This run uses the IHP SG13G2 PDK with a modified .lib file. The gates' delay, capacitance and power values were changed, so the results differ from those of the original IHP SG13G2. The other PDK files (.lef, .gds, wire RC) are unchanged.

--- src/rtl/mem_bus_master.sv ---
// mem_bus_master: initiator for the single-port memory bus.
// Takes one read/write command at a time on a valid/ready port, drives one
// registered bus access, and returns read data on a valid/ready response port.
// Out-of-range reads are answered locally with an error response; out-of-range
// writes are silently dropped. Access counters saturate instead of wrapping.

module mem_bus_master #(
  parameter int DEPTH  = 8,
  parameter int ADDR_W = 3,
  parameter int DATA_W = 8,
  parameter int CNT_W  = 16
) (
  input  logic              clk,
  input  logic              rst,
  input  logic              cmd_valid,
  output logic              cmd_ready,
  input  logic              cmd_wr,
  input  logic [ADDR_W-1:0] cmd_addr,
  input  logic [DATA_W-1:0] cmd_wdata,
  output logic              rsp_valid,
  input  logic              rsp_ready,
  output logic [DATA_W-1:0] rsp_data,
  output logic              rsp_err,
  output logic              wr_done,
  output logic              mem_en,
  output logic              mem_wr,
  output logic [ADDR_W-1:0] mem_addr,
  output logic [DATA_W-1:0] mem_wdata,
  input  logic [DATA_W-1:0] mem_rdata,
  output logic [CNT_W-1:0]  wr_count,
  output logic [CNT_W-1:0]  rd_count
);

  typedef enum logic [1:0] {
    IDLE    = 2'd0,
    ISSUE   = 2'd1,
    RD_WAIT = 2'd2,
    RSP     = 2'd3
  } state_t;

  state_t              state_q;
  logic                cmd_ready_q;
  logic                rsp_valid_q;
  logic [DATA_W-1:0]   rsp_data_q;
  logic                rsp_err_q;
  logic                wr_done_q;
  logic                mem_en_q;
  logic                mem_wr_q;
  logic [ADDR_W-1:0]   mem_addr_q;
  logic [DATA_W-1:0]   mem_wdata_q;
  logic [CNT_W-1:0]    wr_count_q;
  logic [CNT_W-1:0]    rd_count_q;

  logic                accept;
  logic                addr_ok;
  logic [CNT_W-1:0]    wr_count_d;
  logic [CNT_W-1:0]    rd_count_d;

  assign accept  = cmd_valid & cmd_ready_q;
  assign addr_ok = 32'(cmd_addr) < 32'(DEPTH);

  // Saturating increments: once all ones, the counters stick.
  always_comb begin
    wr_count_d = (wr_count_q == {CNT_W{1'b1}}) ? wr_count_q : wr_count_q + CNT_W'(1);
    rd_count_d = (rd_count_q == {CNT_W{1'b1}}) ? rd_count_q : rd_count_q + CNT_W'(1);
  end

  // Command/bus/response sequencer; every output comes straight from a register.
  always_ff @(posedge clk) begin
    if (rst) begin
      state_q     <= IDLE;
      cmd_ready_q <= 1'b1;
      rsp_valid_q <= 1'b0;
      rsp_data_q  <= '0;
      rsp_err_q   <= 1'b0;
      wr_done_q   <= 1'b0;
      mem_en_q    <= 1'b0;
      mem_wr_q    <= 1'b0;
      mem_addr_q  <= '0;
      mem_wdata_q <= '0;
      wr_count_q  <= '0;
      rd_count_q  <= '0;
    end else begin
      // wr_done is a single-cycle pulse aligned with the write's bus cycle.
      wr_done_q <= 1'b0;
      case (state_q)
        IDLE: begin
          if (accept) begin
            if (addr_ok) begin
              mem_en_q    <= 1'b1;
              mem_wr_q    <= cmd_wr;
              mem_addr_q  <= cmd_addr;
              mem_wdata_q <= cmd_wdata;
              wr_done_q   <= cmd_wr;
              cmd_ready_q <= 1'b0;
              state_q     <= ISSUE;
            end else if (!cmd_wr) begin
              // Out-of-range read: answer locally, the bus is never touched.
              rsp_data_q  <= '0;
              rsp_err_q   <= 1'b1;
              rsp_valid_q <= 1'b1;
              cmd_ready_q <= 1'b0;
              state_q     <= RSP;
            end
            // Out-of-range write: dropped, remain ready.
          end
        end
        ISSUE: begin
          mem_en_q <= 1'b0;
          mem_wr_q <= 1'b0;
          if (mem_wr_q) begin
            wr_count_q  <= wr_count_d;
            cmd_ready_q <= 1'b1;
            state_q     <= IDLE;
          end else begin
            state_q <= RD_WAIT;
          end
        end
        RD_WAIT: begin
          // Responder output is valid in this cycle (one-cycle read latency).
          rsp_data_q  <= mem_rdata;
          rsp_err_q   <= 1'b0;
          rsp_valid_q <= 1'b1;
          rd_count_q  <= rd_count_d;
          state_q     <= RSP;
        end
        RSP: begin
          if (rsp_ready) begin
            rsp_valid_q <= 1'b0;
            cmd_ready_q <= 1'b1;
            state_q     <= IDLE;
          end
        end
        default: begin
          state_q <= IDLE;
        end
      endcase
    end
  end

  assign cmd_ready = cmd_ready_q;
  assign rsp_valid = rsp_valid_q;
  assign rsp_data  = rsp_data_q;
  assign rsp_err   = rsp_err_q;
  assign wr_done   = wr_done_q;
  assign mem_en    = mem_en_q;
  assign mem_wr    = mem_wr_q;
  assign mem_addr  = mem_addr_q;
  assign mem_wdata = mem_wdata_q;
  assign wr_count  = wr_count_q;
  assign rd_count  = rd_count_q;

endmodule
--- config.mk ---
export PLATFORM = ihp-sg13g2
export DESIGN_NAME = mem_bus_master
export DESIGN_NICKNAME = d
export VERILOG_FILES = /design/src/rtl/mem_bus_master.sv
export SDC_FILE = /design/constraint.sdc
export NUM_CORES = 1
export LEC_CHECK = 0
export ABC_CLOCK_PERIOD_IN_PS = 1490
export BUFFER_PORTS_ARGS = -buffer_cell sg13g2_buf_2
export CAP_MARGIN = 20
export CORE_MARGIN = 35
export CORE_UTILIZATION = 45
export DETAILED_ROUTE_END_ITERATION = 12
export GPL_TIMING_DRIVEN = 1
export LIB_FILES = /design/modified/sg13g2_stdcell_typ_1p20V_25C.lib
export PLACE_DENSITY = 0.73
export SLEW_MARGIN = 30
export SYNTH_ARGS = -nofsm -noshare
export SYNTH_HDL_FRONTEND = slang
export SYNTH_SLANG_ARGS = --single-unit
--- constraint.sdc ---
create_clock -name clk -period 1.49 [get_ports clk]
set_clock_uncertainty 0.15 [all_clocks]
set_input_delay 0.0745 -clock clk [delete_from_list [all_inputs] [get_ports clk]]
set_output_delay 0.0745 -clock clk [all_outputs]
set_load 0.02 [all_outputs]
--- ihp-sg13g2_excerpts/config.mk ---
# From ihp-sg13g2/config.mk (excerpt)
# A value set with ?= is a default, which the design's own settings replace.
export DONT_USE_CELLS += \
sg13g2_lgcp_1 \
sg13g2_sighold \
sg13g2_slgcp_1 \
sg13g2_dfrbp_2
export MIN_ROUTING_LAYER    ?= Metal2
export MAX_ROUTING_LAYER    ?= Metal5
--- ihp-sg13g2_excerpts/tech.lef ---
# From ihp-sg13g2/lef/sg13g2_tech.lef (excerpt)
LAYER Metal1
  TYPE ROUTING ;
  DIRECTION HORIZONTAL ;
  PITCH 0.42 ;
  WIDTH 0.16 ;
END Metal1
LAYER Metal2
  TYPE ROUTING ;
  DIRECTION VERTICAL ;
  PITCH 0.48 ;
  WIDTH 0.20 ;
END Metal2
LAYER Metal3
  TYPE ROUTING ;
  DIRECTION HORIZONTAL ;
  PITCH 0.42 ;
  WIDTH 0.20 ;
END Metal3
LAYER Metal4
  TYPE ROUTING ;
  DIRECTION VERTICAL ;
  PITCH 0.48 ;
  WIDTH 0.20 ;
END Metal4
LAYER Metal5
  TYPE ROUTING ;
  DIRECTION HORIZONTAL ;
  PITCH 0.42 ;
  WIDTH 0.20 ;
END Metal5
# From ihp-sg13g2/lef/sg13g2_stdcell.lef (excerpt)
SITE CoreSite
  CLASS CORE ;
  SIZE 0.48 BY 3.78 ;
END CoreSite
--- ihp-sg13g2_excerpts/setRC.tcl ---
# From ihp-sg13g2/setRC.tcl (excerpt)
# Resistance in kohm and capacitance in pF, per um of wire. Final timing uses extracted values instead.
set_layer_rc -layer Metal2 -resistance 2.53519E-03 -capacitance 1.69121E-04
set_layer_rc -layer Metal3 -resistance 1.54329E-03 -capacitance 1.82832E-04
set_layer_rc -layer Metal4 -resistance 6.31424E-04 -capacitance 1.66454E-04
set_layer_rc -layer Metal5 -resistance 6.84051E-04 -capacitance 8.57431E-05
set_wire_rc -signal -resistance 2.07259E-03 -capacitance 1.73072E-04
set_wire_rc -clock -resistance 2.48603E-03 -capacitance 1.44812E-04
--- ihp-sg13g2_excerpts/modified/cells.lib ---
/* Modified .lib (not the original IHP SG13G2 values) */
/* Excerpt of the modified library that the flow read. Cells: for some kinds of gate, the type with
   the most total area after synthesis (run 1). It also covers part of the worst setup path after
   synthesis (run 1). Delay tables are given for some arcs of that path, cut to the rows and columns
   near its slews and loads. Of an arc's conditions, only those that set its delay on the path are
   kept. The other tables are samples, cut to their first index points. Everything else is left out.
   */
/* /design/modified/sg13g2_stdcell_typ_1p20V_25C.lib (modified) */
library (sg13g2_stdcell_typ_1p20V_25C) {
  delay_model : table_lookup;
  capacitive_load_unit (1,pf);
  leakage_power_unit : "1pW";
  time_unit : "1ns";
  voltage_unit : "1V";
  input_threshold_pct_fall : 50;
  input_threshold_pct_rise : 50;
  nom_voltage : 1.2;
  output_threshold_pct_fall : 50;
  output_threshold_pct_rise : 50;
  slew_lower_threshold_pct_fall : 20;
  slew_lower_threshold_pct_rise : 20;
  slew_upper_threshold_pct_fall : 80;
  slew_upper_threshold_pct_rise : 80;
  power_lut_template (POWER_7x7ds1) {
    variable_1 : input_transition_time;
    variable_2 : total_output_net_capacitance;
  }
  lu_table_template (TIMING_DELAY_7x7ds1) {
    variable_1 : input_net_transition;
    variable_2 : total_output_net_capacitance;
  }
  power_lut_template (passive_POWER_7x1ds1) {
    variable_1 : input_transition_time;
  }
  cell (sg13g2_a21oi_1) {
    area : 9.072;
    cell_leakage_power : 109.898;
    pin (Y) {
      direction : "output";
      function : "!((A1*A2)+B1)";
      max_capacitance : 0.3;
      timing () {
        related_pin : "A1";
        timing_sense : negative_unate;
        timing_type : combinational;
        cell_rise (TIMING_DELAY_7x7ds1) {
          index_1 ("0.0186, 0.0966, 0.174");
          index_2 ("0.001, 0.0234, 0.039");
          values ( \
            "0.0333062, 0.126879, 0.190803", \
            "0.0515799, 0.149925, 0.214149", \
            "0.061583, 0.169301, 0.234343" \
          );
        }
      }
      internal_power () {
        related_pin : "B1";
        rise_power (POWER_7x7ds1) {
          index_1 ("0.0186, 0.0966, 0.174");
          index_2 ("0.001, 0.0234");
          values ( \
            "0.00185202, 0.00222153", \
            "0.00180293, 0.00201601", \
            "0.0019301, 0.00195279" \
          );
        }
      }
    }
    pin (A1) {
      direction : "input";
      capacitance : 0.00322489;
    }
    pin (A2) {
      direction : "input";
      capacitance : 0.00326295;
    }
    pin (B1) {
      direction : "input";
      capacitance : 0.00307977;
    }
  }
  cell (sg13g2_and4_1) {
    area : 14.5152;
    cell_leakage_power : 101.779;
    pin (X) {
      direction : "output";
      function : "(A*B*C*D)";
      max_capacitance : 0.3;
      timing () {
        related_pin : "D";
        timing_sense : positive_unate;
        timing_type : combinational;
        cell_rise (TIMING_DELAY_7x7ds1) {
          index_1 ("0.174, 0.3294");
          index_2 ("0.001, 0.0234");
          values ( \
            "0.20508, 0.29694", \
            "0.239481, 0.334295" \
          );
        }
      }
    }
    pin (A) {
      direction : "input";
      capacitance : 0.00222758;
    }
    pin (B) {
      direction : "input";
      capacitance : 0.00234604;
    }
    pin (C) {
      direction : "input";
      capacitance : 0.00234172;
    }
    pin (D) {
      direction : "input";
      capacitance : 0.0023492;
    }
  }
  cell (sg13g2_buf_1) {
    area : 7.2576;
    cell_leakage_power : 63.9839;
    pin (X) {
      direction : "output";
      function : "A";
      max_capacitance : 0.3;
      timing () {
        related_pin : "A";
        timing_sense : positive_unate;
        timing_type : combinational;
        cell_rise (TIMING_DELAY_7x7ds1) {
          index_1 ("0.0186, 0.0966");
          index_2 ("0.001, 0.0234, 0.039");
          values ( \
            "0.0357846, 0.0830268, 0.114402", \
            "0.0597415, 0.107444, 0.13887" \
          );
        }
      }
    }
    pin (A) {
      direction : "input";
      capacitance : 0.00208232;
    }
  }
  cell (sg13g2_dfrbpq_1) {
    area : 48.9888;
    cell_leakage_power : 449.254;
    pin (Q) {
      direction : "output";
      function : "IQ";
      max_capacitance : 0.3;
      timing () {
        related_pin : "CLK";
        timing_sense : non_unate;
        timing_type : rising_edge;
        cell_rise (TIMING_DELAY_7x7ds1) {
          index_1 ("0.0186, 0.0966, 0.174");
          index_2 ("0.001, 0.0234, 0.039");
          values ( \
            "0.184448, 0.261436, 0.312549", \
            "0.228782, 0.306448, 0.357698", \
            "0.259071, 0.336595, 0.387832" \
          );
        }
      }
    }
    pin (CLK) {
      direction : "input";
      capacitance : 0.00235423;
      internal_power () {
        rise_power (passive_POWER_7x1ds1) {
          index_1 ("0.0186, 0.0966");
          values ( \
            "0.0108259, 0.0104473" \
          );
        }
      }
    }
    pin (D) {
      direction : "input";
      capacitance : 0.00120668;
    }
    pin (RESET_B) {
      direction : "input";
      capacitance : 0.00432366;
    }
    ff (IQ,IQN) {
      clear : "RESET_B'";
      clocked_on : "CLK";
      next_state : "D";
    }
  }
  cell (sg13g2_inv_1) {
    area : 5.4432;
    cell_leakage_power : 39.062;
    pin (Y) {
      direction : "output";
      function : "!(A)";
      max_capacitance : 0.3;
      timing () {
        related_pin : "A";
        timing_sense : negative_unate;
        timing_type : combinational;
        cell_rise (TIMING_DELAY_7x7ds1) {
          index_1 ("0.0186, 0.0966, 0.174");
          index_2 ("0.001, 0.0234, 0.039");
          values ( \
            "0.0217986, 0.0899907, 0.135825", \
            "0.0422234, 0.135022, 0.182683", \
            "0.0524269, 0.170692, 0.223911" \
          );
        }
      }
    }
    pin (A) {
      direction : "input";
      capacitance : 0.00298215;
    }
  }
  cell (sg13g2_mux2_1) {
    area : 18.144;
    cell_leakage_power : 214.315;
    pin (X) {
      direction : "output";
      function : "(!S*A0)+(S*A1)";
      max_capacitance : 0.3;
      timing () {
        related_pin : "S";
        timing_sense : negative_unate;
        timing_type : combinational;
        when : "(A0 * !A1)";
        cell_fall (TIMING_DELAY_7x7ds1) {
          index_1 ("0.0186, 0.0966, 0.174");
          index_2 ("0.001, 0.0234");
          values ( \
            "0.102569, 0.151466", \
            "0.127274, 0.176118", \
            "0.143017, 0.191773" \
          );
        }
      }
    }
    pin (A0) {
      direction : "input";
      capacitance : 0.00264152;
    }
    pin (A1) {
      direction : "input";
      capacitance : 0.00274038;
    }
    pin (S) {
      direction : "input";
      capacitance : 0.00479779;
    }
  }
  cell (sg13g2_nand2_1) {
    area : 7.2576;
    cell_leakage_power : 51.9972;
    pin (Y) {
      direction : "output";
      function : "!(A*B)";
      max_capacitance : 0.3;
      internal_power () {
        related_pin : "B";
        rise_power (POWER_7x7ds1) {
          index_1 ("0.0186, 0.0966, 0.174");
          index_2 ("0.001, 0.0234, 0.039");
          values ( \
            "0.00107416, 0.00115541, 0.00114182", \
            "0.000990158, 0.00108045, 0.00108331", \
            "0.00105422, 0.00104649, 0.00106692" \
          );
        }
      }
    }
    pin (A) {
      direction : "input";
      capacitance : 0.0034054;
    }
    pin (B) {
      direction : "input";
      capacitance : 0.00351418;
    }
  }
  cell (sg13g2_nand4_1) {
    area : 10.8864;
    pin (Y) {
      direction : "output";
      function : "!(A*B*C*D)";
      max_capacitance : 0.3;
      timing () {
        related_pin : "C";
        timing_sense : negative_unate;
        timing_type : combinational;
        cell_fall (TIMING_DELAY_7x7ds1) {
          index_1 ("0.0966, 0.174");
          index_2 ("0.0234, 0.039, 0.0648");
          values ( \
            "0.295715, 0.422327, 0.631267", \
            "0.322565, 0.449892, 0.658907" \
          );
        }
      }
    }
    pin (A) {
      direction : "input";
      capacitance : 0.00338782;
    }
    pin (B) {
      direction : "input";
      capacitance : 0.0035522;
    }
    pin (C) {
      direction : "input";
      capacitance : 0.0035743;
    }
    pin (D) {
      direction : "input";
      capacitance : 0.00353922;
    }
  }
  cell (sg13g2_nor3_1) {
    area : 9.072;
    cell_leakage_power : 80.8215;
    pin (Y) {
      direction : "output";
      function : "!(A+B+C)";
      max_capacitance : 0.3;
    }
    pin (A) {
      direction : "input";
      capacitance : 0.00270988;
    }
    pin (B) {
      direction : "input";
      capacitance : 0.00272003;
    }
    pin (C) {
      direction : "input";
      capacitance : 0.00260888;
    }
  }
  cell (sg13g2_nor4_2) {
    area : 21.7728;
    pin (Y) {
      direction : "output";
      function : "!(A+B+C+D)";
      max_capacitance : 0.6;
      timing () {
        related_pin : "B";
        timing_sense : negative_unate;
        timing_type : combinational;
        cell_rise (TIMING_DELAY_7x7ds1) {
          index_1 ("0.3294, 0.6408, 1.263");
          index_2 ("0.001, 0.0468, 0.078");
          values ( \
            "0.164194, 0.450631, 0.629451", \
            "0.190547, 0.519405, 0.706037", \
            "0.220428, 0.626856, 0.834967" \
          );
        }
      }
    }
    pin (A) {
      direction : "input";
      capacitance : 0.00518299;
    }
    pin (B) {
      direction : "input";
      capacitance : 0.00514544;
    }
    pin (C) {
      direction : "input";
      capacitance : 0.00510485;
    }
    pin (D) {
      direction : "input";
      capacitance : 0.00498057;
    }
  }
  cell (sg13g2_o21ai_1) {
    area : 9.072;
    cell_leakage_power : 67.1192;
    pin (Y) {
      direction : "output";
      function : "!((A1+A2)*B1)";
      max_capacitance : 0.3;
      timing () {
        related_pin : "A1";
        timing_sense : negative_unate;
        timing_type : combinational;
        cell_rise (TIMING_DELAY_7x7ds1) {
          index_1 ("0.0186, 0.0966");
          index_2 ("0.001, 0.0234");
          values ( \
            "0.0568153, 0.190083", \
            "0.0810461, 0.217627" \
          );
        }
      }
    }
    pin (A1) {
      direction : "input";
      capacitance : 0.00367499;
    }
    pin (A2) {
      direction : "input";
      capacitance : 0.00364125;
    }
    pin (B1) {
      direction : "input";
      capacitance : 0.0034985;
    }
  }
  cell (sg13g2_or2_1) {
    area : 9.072;
    cell_leakage_power : 105.703;
    pin (X) {
      direction : "output";
      function : "(A+B)";
      max_capacitance : 0.3;
      timing () {
        related_pin : "A";
        timing_sense : positive_unate;
        timing_type : combinational;
        cell_rise (TIMING_DELAY_7x7ds1) {
          index_1 ("0.0186, 0.0966, 0.174");
          index_2 ("0.001, 0.0234");
          values ( \
            "0.0484754, 0.105213", \
            "0.0804361, 0.137624", \
            "0.101047, 0.158983" \
          );
        }
      }
    }
    pin (A) {
      direction : "input";
      capacitance : 0.00246875;
    }
    pin (B) {
      direction : "input";
      capacitance : 0.00229712;
    }
  }
  cell (sg13g2_tiehi) {
    area : 7.2576;
    cell_leakage_power : 38.9043;
    pin (L_HI) {
      direction : "output";
      function : "1";
    }
  }
}
# results with the modified .lib
* Word-level counts from Yosys, hierarchy flattened *
Cells that the tools add are included.

storage, ports and cells
  bits in registers = 58
  bits in latches = 0
  memory bits (writable) = 0
  memory bits (read-only) = 0
  bits of input ports = 24
  output and inout bits = 57
  logic and storage cells = 52
  memories = 0

cells by class
  $add $sub $neg = 2
  $mul = 0
  div/mod/pow operators = 0
  order comparisons = 0
  eq/ne operators = 8
  shift operators = 0
  multiplexer cells = 14
  bitwise gates (word level) = 5
  reductions and logical operators = 12

operators by type and width
  operator                 number
  $add A16 B1 Y16 const B  2
  $eq A16 B16 Y1 const B   2
  $reduce_and A2 Y1        5
  $pmux W2 S4              1
  $mux W1                  6
  $mux W2                  3
  $ne A2 B2 Y1 const B     3
  $pmux W1 S2              3
  $eq A2 B2 Y1 const B     2
  $not A1 Y1               4
  $reduce_and A4 Y1        1
  $reduce_bool A2 Y1       2
  $pmux W1 S3              1
  $reduce_and A3 Y1        1
  $reduce_bool A3 Y1       1
  $reduce_or A3 Y1         1
  $eq A2 B1 Y1 const B     1
  $logic_not A2 Y1         1
  $and A1 B1 Y1            1

* Depth between registers and ports, before layout *
Gate-level depths: netlist (run 1).

  depth in word-level cells = 3
  mapped depth = 6
  depth with buffers taken out = 4

* Worst setup path before layout (run 1) *
No wires, ideal clock.

  path kind = reg2reg
  from = register wr_count_q[2] (netlist: wr_count[2])
  to = register wr_count_q[11] (netlist: wr_count[11])
  library setup time = 140 ps
  arrival time = 1253 ps
  data required time = 1200 ps
  slack = -54 ps
  cell stages (with the launch flop) = 5
  period minus slack after synthesis = 1544 ps
  cell sequence = dfrbpq_1 nand4_1 nor4_2 and4_1 mux2_1

between the ends
  longest elaborated chain between the ends = 3
  elaborated cells between the ends (all ways) = 4
  those cells by class = 1 x add/sub; 1 x eq/ne; 1 x bitwise; 1 x reduce/logical

RTL lines
  element                                                                  line  RTL
  start: declaration                                                       51    logic [CNT_W-1:0] wr_count_q;
  start signal: assignment                                                 112   wr_count_q <= wr_count_d;
  parallel branches: the longest is 3 deep, another holds $add A16 B1 Y16  n/a

Several ways; the timed one is not identified.
A chain may end at the register's enable or synchronous reset.

* Worst setup path after layout (run 1) *
  from = register wr_count_q[11] (netlist: wr_count[11])
  to = register wr_count_q[14] (netlist: wr_count[14])

Same word-level chain as after synthesis.

* The excerpt's cells in the synthesized netlist (run 1) *
instances and area
  cell              number  total area (µm²)
  dfrbpq_1          58      2841.4
  a21oi_1           41      372.0
  nand2_1           38      275.8
  nor3_1            22      199.6
  mux2_1            9       163.3
  nand4_1           13      141.5
  buf_1             16      116.1
  o21ai_1           12      108.9
  inv_1             18      98.0
  and4_1            6       87.1
  nor4_2            2       43.5
  or2_1             1       9.1
  tiehi             1       7.3
  other types (12)  79      718.5
  total             316     5181.9

* Worst setup path after synthesis (run 1), arc by arc *
No wires, ideal clock.

launch
  path kind = reg2reg
  clock arrival at the launching flip-flop = 0.0000 ns

arc by arc
  cell      timing arc  edge in and out  input slew (ns)  output load (pF)  cell delay (ns)
  dfrbpq_1  CLK to Q    rise to rise     0.0000           0.0339            0.2850
  nand4_1   C to Y      rise to fall     0.1712           0.0268            0.3492
  nor4_2    B to Y      fall to rise     0.3329           0.0164            0.2611
  and4_1    D to X      rise to rise     0.2109           0.0076            0.2403
  mux2_1    S to X      rise to fall     0.0650           0.0012            0.1177

end of the path
  arrival time = 1.2534 ns
  data required time = 1.1998 ns
  slack = -0.0535 ns

# results with the modified .lib
==> results by group, run 1 <==
Synthesis
  – Mapped Area: a little over 5000 µm²
  – Yosys warning total: 1
  – Synth Flop Type: dfrbpq_1
  – Synth Register Bits: between 50 and 60
  – Post-synthesis cell type count: 25
  – Seq/Total Area, Yosys: ~55%
  – Post-Synthesis Cells: around 320
  – Mean post-synth cell area: between 15 and 20 µm²

Setup path
  – Critical path arrival: between 1000 and 1500 ps
  – Worst Setup Path Type: reg2reg
  – Slowest CP cell: dfrbpq_1
  – Critical Path End Type: flop
  – Startpoint Class: flop
  – CP Data Required Time: ~1400 ps
  – Buf/Inv on CP: 0
  – Max Fanout on Critical Path: 7
  – Slowest stage delay, CP: ~290 ps
  – Worst path top cell family by delay: simple AND/OR/NAND/NOR gates
  – Cell Chain, Critical Path: nand4_1 -> nor4_2 -> nand3_1 -> a221oi_1

Global routing
  – Initial antenna violation count: 0
  – First-pass GRT wire length: between 15000 and 20000 µm
  – GRT Total Usage: under 10%
  – Pin count of the biggest net entering global routing: 17
  – Vias in the first global route: 2821
  – Grt ovf: 0

Clocking
  – Post-CTS Resized: 0
  – CTS H-tree lvls: 4
  – Root Buffer: buf_4
  – Max clock buf depth: 2
  – CTS Buf Count: 17
  – Hold-fix buffers at CTS: 23
  – TritonCTS clock tree: done
  – CTS Sinks: a little under 60
  – CTS clock-pin slew for the worst setup and hold paths: ~20 ps
  – Setup Buffers After CTS: 0
  – Clock Latency Late Sink: 220 ps

Placed design
  – Port Buffers: 79
  – GP Congestion: around 0.54
  – Dpl cell area: roughly 6500 µm²
  – Placed wire-length estimate: 9330 µm
  – Pre-CTS setup slack: about 150 ps

Hold path
  – HP Class: in2reg

Timing
  – Worst slew pin tran: around 280 ps
  – Final hold viol count: 0
  – Setup ws final: ~150 ps
  – Min cycle time layout: approximately 1300 ps
  – Final setup vio count: 0
  – Setup TNS: 0 ps
  – RSZ-0062 raised after global routing: no
  – Slew Limit Fails: 0
  – Slew HR: 88.8%
  – Tcrit/Tclk final: 90.2%
  – Max-fanout violation count: 1
  – FMAX: between 700 and 800 MHz

Status
  – Run status: finished with violations
  – Failing checks: fanout limit

Die
  – Die ar.: approximately 31000 µm²
  – # rows: 27
  – Core area: 10900 µm²
  – Initial Util: a little under half
  – Die X: between 150 and 200 µm
  – Die height: 177 µm
  – # Taps: 0
  – Ports: ~80

Final layout
  – Fin area: around 7300 µm²
  – Multi-input logic area: 2110 µm²
  – Fill cells: roughly 560
  – Syn-to-layout area delta: 41.7%
  – Ant. Diodes: 0
  – Layout Nets: 537
  – Final core occ: 67.2%
  – Share of cells above drive strength 1: around a fifth
  – FF+latch area: approximately 2800 µm²

Power
  – Static Leakage: roughly 180 nW
  – Sequential power share: between 60% and 70%
  – Power per Cell Area: 467 nW/µm²
  – Switching pwr: between 0.6 and 0.7 mW
  – Logic pwr share: around 8.6%
  – Max VDD drop: 0.00661 V
  – Clk pwr share: a little over a quarter
  – Internal power: around 2.8 mW
  – Switching portion of total power: approximately a fifth

Detailed routing
  – WL final: between 10000 and 15000 µm
  – Wl on Metal2: 6200 µm
  – Wire length on Metal4: a little over 300 µm
  – Remaining antenna violation count: 0
  – Routed vias/inst: roughly 5.3
  – Routed wl Metal3: approximately 5600 µm
  – Vias: approximately 2800
  – # DRC: 0
  – Pre-antenna DRT Iters: 4
  – Max layer used: Metal5
  – Detailed Route Iter0 Violations: around 140
  – Avg WL per Cell: approximately 23 µm

Run
  – Max Cap Violations: 0
[state kept, by name, summed over array words and instances (netlist names)]
signal / cells
wr_done: 1
cmd_ready: 1
mem_wr: 1
wr_count: 16
state_q: 2
mem_wdata: 8
rsp_data: 8
rd_count: 16
rsp_valid: 1
mem_en: 1
mem_addr: 3
[tightest hold or removal path, cell delays in order]
cell and delay, ps:
dlygate4sd3_1 260, buf_2 50, nand2_1 30, a21oi_1 40
[power by group through the flow]
stage	sequential, mW	clock, mW	combinational, mW
after CTS	2.20	0.961	0.295
after detailed placement	2.21	0	0.272
final	2.20	0.934	0.294
after global routing	2.21	1.03	0.335
after floorplan	2.24	0	0.135
after global placement	2.21	0	0.268
[per-stage QoR]
stage,total power [mW],hold slack [ps],cells
3_5_place_dp,2.49,72.3,471
6_report,3.43,118,526
2_1_floorplan,2.38,22.5,373
3_3_place_gp,2.48,69.6,471
5_1_grt,3.57,106,526
4_1_cts,3.46,105,526
[Yosys cell counts, types with 2 or more instances]
cell | count | area [µm²]
dfrbpq_1 | 58 | 2840
a21oi_1 | 41 | 372
nand2_1 | 38 | 276
nor2_1 | 24 | 174
nor3_1 | 22 | 200
inv_1 | 18 | 98.0
buf_1 | 16 | 116
nand2b_1 | 14 | 127
nand4_1 | 13 | 142
nor2b_1 | 12 | 109
o21ai_1 | 12 | 109
mux2_1 | 9 | 163
nor4_1 | 8 | 87.1
nand3_1 | 7 | 63.5
and4_1 | 6 | 87.1
and2_1 | 4 | 36.3
a21o_1 | 3 | 38.1
and3_1 | 3 | 38.1
nor4_2 | 2 | 43.5
[layout make-up]
| cell class | count | share of cell area [%] |
|---|---|---|
| inverter | 18 | 1.33 |
| multi-input combinational | 222 | 28.8 |
| clock buffer | 32 | 6.97 |
| timing repair buffer | 137 | 18.3 |
| tie | 59 | 5.83 |
| sequential | 58 | 38.8 |
[kinds of logic after synthesis]
family,share of synthesized area [%]
simple gates,27.1
compound gates,10.5
flops,54.8
buf+inv,4.13
mux,3.15
other cells,0.280
[cell usage in the layout, fill, tap and decap left out, types with 8 or more instances in the layout]
cell type / n
a21oi_1: 41
buf_1: 44
buf_2: 85
buf_8: 16
dfrbpq_1: 54
dlygate4sd3_1: 23
inv_1: 18
mux2_1: 9
nand2_1: 38
nand2b_1: 14
nand4_1: 13
nor2_1: 24
nor2b_1: 12
nor3_1: 22
nor4_1: 8
o21ai_1: 12
tiehi: 58
[metal layers]
metal | track usage (%) | vias up
Metal5 | 0 | -
Metal4 | 0.0982 | 2
Metal3 | 8.78 | 62
Metal2 | 13.0 | 1216
Metal1 | - | 1487
[worst paths after layout]
kind,start,to,slack (ps),depth (start not counted)
min reg2reg,rsp_valid$_SDFFE_PP0P_,rsp_valid$_SDFFE_PP0P_,170,2
max reg2reg,wr_count[11]$_SDFFE_PP0P_,wr_count[14]$_SDFFE_PP0P_,150,4
min,cmd_wdata[7],mem_wdata[7]$_SDFFE_PP0P_,120,4
max,wr_count[11]$_SDFFE_PP0P_,wr_count[14]$_SDFFE_PP0P_,150,4
Note: power is estimated with default switching activity, not from simulation.
==> run 2, diff against run 1 <==
BUFFER_PORTS_ARGS = not set   (was -buffer_cell sg13g2_buf_2)
DONT_BUFFER_PORTS = 1   (was not set)
PLACE_DENSITY = not set   (was 0.73)
# results with the modified .lib
==> results by group, run 2 (same netlist as run 1, synthesis figures left out) <==
Status
  – Run status: finished with violations
  – Failing checks: fanout limit

Setup path
  – Startpoint Class: flop
  – Max Fanout on Critical Path: 8
  – Cell Chain, Critical Path: buf_1 -> nor3_1 -> buf_1 -> buf_1 -> nand2b_1 -> a21oi_1 -> dlygate4sd3_1
  – Worst Setup Path Type: reg2reg
  – Critical Path End Type: flop
  – CP Data Required Time: roughly 1400 ps
  – Slowest stage delay, CP: 270 ps
  – Slowest CP cell: dlygate4sd3_1
  – Critical Path Most Common Cell: buf_1
  – Critical path arrival: ~1300 ps

Clocking
  – Post-CTS Resized: 0
  – CTS Sinks: between 50 and 60
  – CTS Buf Count: 17
  – CTS H-tree lvls: 4
  – TritonCTS clock tree: done
  – CTS clock-pin slew for the worst setup and hold paths: roughly 20 ps
  – Root Buffer: buf_4
  – Max clock buf depth: 2
  – Clock Latency Late Sink: 220 ps

Timing
  – Max-fanout violation count: 1
  – FMAX: roughly 720 MHz
  – Worst slew pin tran: ~250 ps
  – Min cycle time layout: around 1400 ps
  – Slew Limit Fails: 0
  – Slew HR: ~90%
  – Final setup vio count: 0
  – Setup TNS: 0 ps
  – Final hold viol count: 0
  – Tcrit/Tclk final: between 90% and 100%
  – RSZ-0062 raised after global routing: no

Run
  – Max Cap Violations: 0

Final layout
  – Share of cells above drive strength 1: a little over 6%
  – Ant. Diodes: 0
  – Fill cells: around 550
  – FF+latch area: approximately 2800 µm²
  – Most frequent cells in the layout: buf_1, tiehi, dfrbpq_1
  – Fin area: just under 7000 µm²
  – Post-route insts no fill: 481
  – Syn-to-layout area delta: 33.8%
  – Final core occ: approximately 63%
  – Multi-input logic area: between 2000 and 2500 µm²
  – Layout Nets: 492
  – Most common cell after layout, fill and taps aside: buf_1

Global routing
  – GRT Total Usage: under 10%
  – Grt ovf: 0
  – Pin count of the biggest net entering global routing: 52
  – First-pass GRT wire length: approximately 18000 µm
  – Initial antenna violation count: 0
  – Vias in the first global route: between 2000 and 3000

Die
  – # Taps: 0
  – Initial Util: roughly 47%
  – # rows: 27
  – Ports: 81
  – Core area: between 10000 and 15000 µm²
  – Die X: between 150 and 200 µm
  – Die height: between 150 and 200 µm
  – Die ar.: 31400 µm²

Power
  – Static Leakage: 200 nW
  – Max VDD drop: ~0.0044 V
  – Pwr Total: between 3 and 4 mW
  – Power per Cell Area: 494 nW/µm²

Hold path
  – HP Class: in2reg

Detailed routing
  – Vias: ~2600
  – Avg WL per Cell: between 20 and 30 µm
  – Detailed Route Iter0 Violations: 109
  – Pre-antenna DRT Iters: 4
  – Routed vias/inst: 5.42
  – # DRC: 0
  – WL final: about 12000 µm
  – Remaining antenna violation count: 0

Placed design
  – Placed wire-length estimate: approximately 9000 µm
  – Dpl cell area: between 5000 and 6000 µm²
  – Port Buffers: 0
  – GP Congestion: 0.532
  – Dpl cells: about 400
==> run 2: cell types whose count changed in the layout (fill, tap and decap cells not counted) <==
cell	change
buf_1	+27
buf_2	-78
dlygate4sd3_1	+6
==> run 2: path summary, 6_finish.rpt <==
| check | startpoint | to | slack, ps | depth (start not counted) |
|---|---|---|---|---|
| worst min-delay path | rst | rsp_data[2]$_SDFFE_PP0P_ | 20 | 2 |
| worst max-delay path | state_q[0]$_SDFFE_PP0P_ | mem_addr[1]$_SDFFE_PP0P_ | 100 | 7 |
| worst max register to register | state_q[0]$_SDFFE_PP0P_ | mem_addr[1]$_SDFFE_PP0P_ | 100 | 7 |
| worst min register to register | wr_count[3]$_SDFFE_PP0P_ | wr_count[3]$_SDFFE_PP0P_ | 210 | 2 |
==> run 2: timing repair <==
action,4_1_cts,5_1_grt
setup buffers,0,1
setup endpoints to repair,0,4
hold buffers,29,0
endpoints found under the hold margin,52,0
==> run 2: metrics by stage <==
stage,setup slack [ps],hold slack (ps)
finish,102,24.6
global route,4.73,19.3
CTS,1.19,25.1
detailed placement,82.5,19.7
global placement,93.1,23.0
floorplan,25.8,22.5
==> run 2: final cells by class <==
class	instances	share of cell area (%)
clock buffers	32	7.38
inverters	18	1.41
multi-input cells	222	30.5
flip-flops and latches	58	41.1
tie cells	59	6.18
repair buffers	92	13.5
==> run 2: where the power goes <==
group,total (mW),switching (mW),internal [mW]
sequential,2.24,0.0715,2.17
clock,0.952,0.451,0.500
combinational,0.232,0.151,0.0803
==> run 2: layer usage <==
metal   wire length, µm  vias up  track usage [%]
Metal5                0        -                0
Metal4              229        0                0
Metal3             5760       45             8.63
Metal2             6470     1164             13.2
Metal1                -     1398                -
==> run 2: worst max-delay path, delay by kind of cell (launching register included) <==
| family | cells | cell delay [ps] |
|---|---|---|
| buffers and inverters | 4 | 620 |
| AO/OA/AOI/OAI | 1 | 60 |
| AND/OR/NAND/NOR | 2 | 210 |
| flip-flops | 1 | 220 |
==> run 3, diff against run 2 <==
--- a/config.mk
+++ b/config.mk
@@ -8,3 +8,3 @@
 export ABC_CLOCK_PERIOD_IN_PS = 1490
-export CAP_MARGIN = 20
+export CAP_MARGIN = 15
 export CORE_MARGIN = 35
==> constraint.sdc (replaced) <==
create_clock -name clk -period 1.49 [get_ports clk]
set_clock_uncertainty 0.15 [all_clocks]
set_input_delay 0.3725 -clock clk [delete_from_list [all_inputs] [get_ports clk]]
set_output_delay 0.3725 -clock clk [all_outputs]
set_load 0.02 [all_outputs]
# results with the modified .lib
==> results by group, run 3 (same netlist as run 1, synthesis figures left out) <==
Power
  – Static Leakage: 213 nW
  – Power per Cell Area: approximately 530 nW/µm²
  – Max VDD drop: approximately 0.0042 V

Setup path
  – Startpoint Class: flop
  – Critical Path Source: state_q[1]$_SDFFE_PP0P_
  – Slowest stage delay, CP: around 270 ps
  – Buf/Inv on CP: 0
  – Setup slack on the worst flop-to-flop path: roughly 130 ps
  – R2r worst-path depth: 4
  – Worst path top cell family by delay: simple AND/OR/NAND/NOR gates
  – CP Data Required Time: roughly 1400 ps
  – Slowest CP cell: dfrbpq_1
  – Cell Chain, Critical Path: nor2b_1 -> nand4_1 -> nor4_1 -> mux2_1
  – Max Fanout on Critical Path: 6
  – Worst Setup Path Type: reg2reg
  – Worst R2R Start: state_q[1]$_SDFFE_PP0P_
  – Reg-to-reg critical path endpoint: rd_count[11]$_SDFFE_PP0P_
  – Critical path arrival: 1290 ps
  – Critical Path End Type: flop

Clocking
  – CTS H-tree lvls: 4
  – Max clock buf depth: 2
  – CTS Sinks: 58
  – CTS Buf Count: 17
  – Root Buffer: buf_4
  – TritonCTS clock tree: done
  – Clock Latency Late Sink: ~220 ps
  – Hold-fix buffers at CTS: 0
  – CTS clock-pin slew for the worst setup and hold paths: ~20 ps

Die
  – Initial Util: about 47%
  – Ports: 81
  – Die ar.: about 31000 µm²
  – # rows: 27
  – # Taps: 0
  – Die X: about 180 µm
  – Core area: around 11000 µm²
  – Die height: about 180 µm

Timing
  – Final hold viol count: 0
  – Max-fanout violation count: 1
  – Final setup vio count: 0
  – RSZ-0062 raised after global routing: no
  – Tcrit/Tclk final: 91.0%
  – FMAX: ~740 MHz
  – Min cycle time layout: 1360 ps
  – Hold Slack: just under 70 ps
  – Worst slew pin tran: between 200 and 300 ps
  – Slew Limit Fails: 0
  – Slew HR: 88.1%
  – Setup TNS: 0 ps

Global routing
  – Initial antenna violation count: 0
  – Vias in the first global route: 2407
  – GRT Total Usage: about 5.0%
  – Pin count of the biggest net entering global routing: 58
  – First-pass GRT wire length: between 15000 and 20000 µm
  – Grt ovf: 0

Final layout
  – Most common cell after layout, fill and taps aside: buf_1
  – Fill cells: approximately 600
  – Layout Nets: ~450
  – Final core occ: 58.3%
  – Fin area: roughly 6400 µm²
  – Share of cells above drive strength 1: under 10%
  – Ant. Diodes: 0
  – Post-route insts no fill: between 400 and 500
  – Syn-to-layout area delta: 22.9%
  – Most frequent cells in the layout: buf_1, tiehi, dfrbpq_1

Status
  – Failing checks: fanout limit
  – Run status: finished with violations

Detailed routing
  – Max layer used: Metal4
  – Avg WL per Cell: 26.1 µm
  – Wl on Metal2: between 5000 and 6000 µm
  – Vias: around 2400
  – Wire length on Metal4: about 160 µm
  – Routed wl Metal3: roughly 5300 µm
  – Pre-antenna DRT Iters: 4
  – Detailed Route Iter0 Violations: about 130
  – Routed vias/inst: roughly 5.4
  – WL final: about 11000 µm
  – # DRC: 0
  – Remaining antenna violation count: 0

Hold path
  – HP Class: in2reg
  – Hold Path Cell Cnt: 1
  – HP Start: rst
  – Hold worst-path end: wr_count[15]$_SDFFE_PP0P_

Placed design
  – GP Congestion: roughly 0.53
  – Dpl cell area: 5850 µm²
  – Dpl cells: slightly above 400
  – Placed wire-length estimate: 9080 µm
  – Port Buffers: 0

Run
  – Max Cap Violations: 0
==> run 3: worst register-to-register path, stage delays in order (launching register included) <==
cell and delay, ps:
dfrbpq_1 270, nor2b_1 160, nand4_1 260, nor4_1 230, mux2_1 150
==> run 3: report_power, final <==
group | internal (mW) | switching [mW] | total, mW
Sequential | 2.17 | 0.0717 | 2.24
Clock | 0.496 | 0.433 | 0.930
Combinational | 0.0526 | 0.122 | 0.175
==> run 3: what timing repair did <==
item                                   in CTS  in global routing
setup endpoints to repair                   0                  1
gates resized for setup                     0                  0
setup buffers                               0                  2
endpoints found under the hold margin       0                  0
==> run 3: worst max path at each step <==
stage	endpoint	cells past startpoint
2_1_floorplan	wr_count[11]$_SDFFE_PP0P_	4
5_1_grt	rd_count[9]$_SDFFE_PP0P_	4
3_5_place_dp	wr_count[14]$_SDFFE_PP0P_	5
6_report	rd_count[11]$_SDFFE_PP0P_	4
3_3_place_gp	wr_count[13]$_SDFFE_PP0P_	5
4_1_cts	wr_count[14]$_SDFFE_PP0P_	5
==> run 3: per-stage QoR <==
stage / worst slack (ps) / total power [mW]
after floorplan: 25.8 / 2.38
after global placement: 93.3 / 2.43
after detailed placement: 54.6 / 2.43
after CTS: 39.6 / 3.38
after global routing: 61.7 / 3.47
final: 135 / 3.35
==> run 3: area by class of cell <==
class	count	area, µm²	share of cell area, %
multi-input cells	222	2110	33.2
clock buffers	31	504	7.92
repair buffers	52	379	5.95
tie cells	59	428	6.72
flip-flops and latches	58	2850	44.7
inverters	18	98.0	1.54
==> run 3: metal layers <==
layer	GRT usage [%]	up-vias
Metal1	-	1312
Metal4	0	0
Metal2	12.1	1049
Metal5	0	-
Metal3	8.37	33
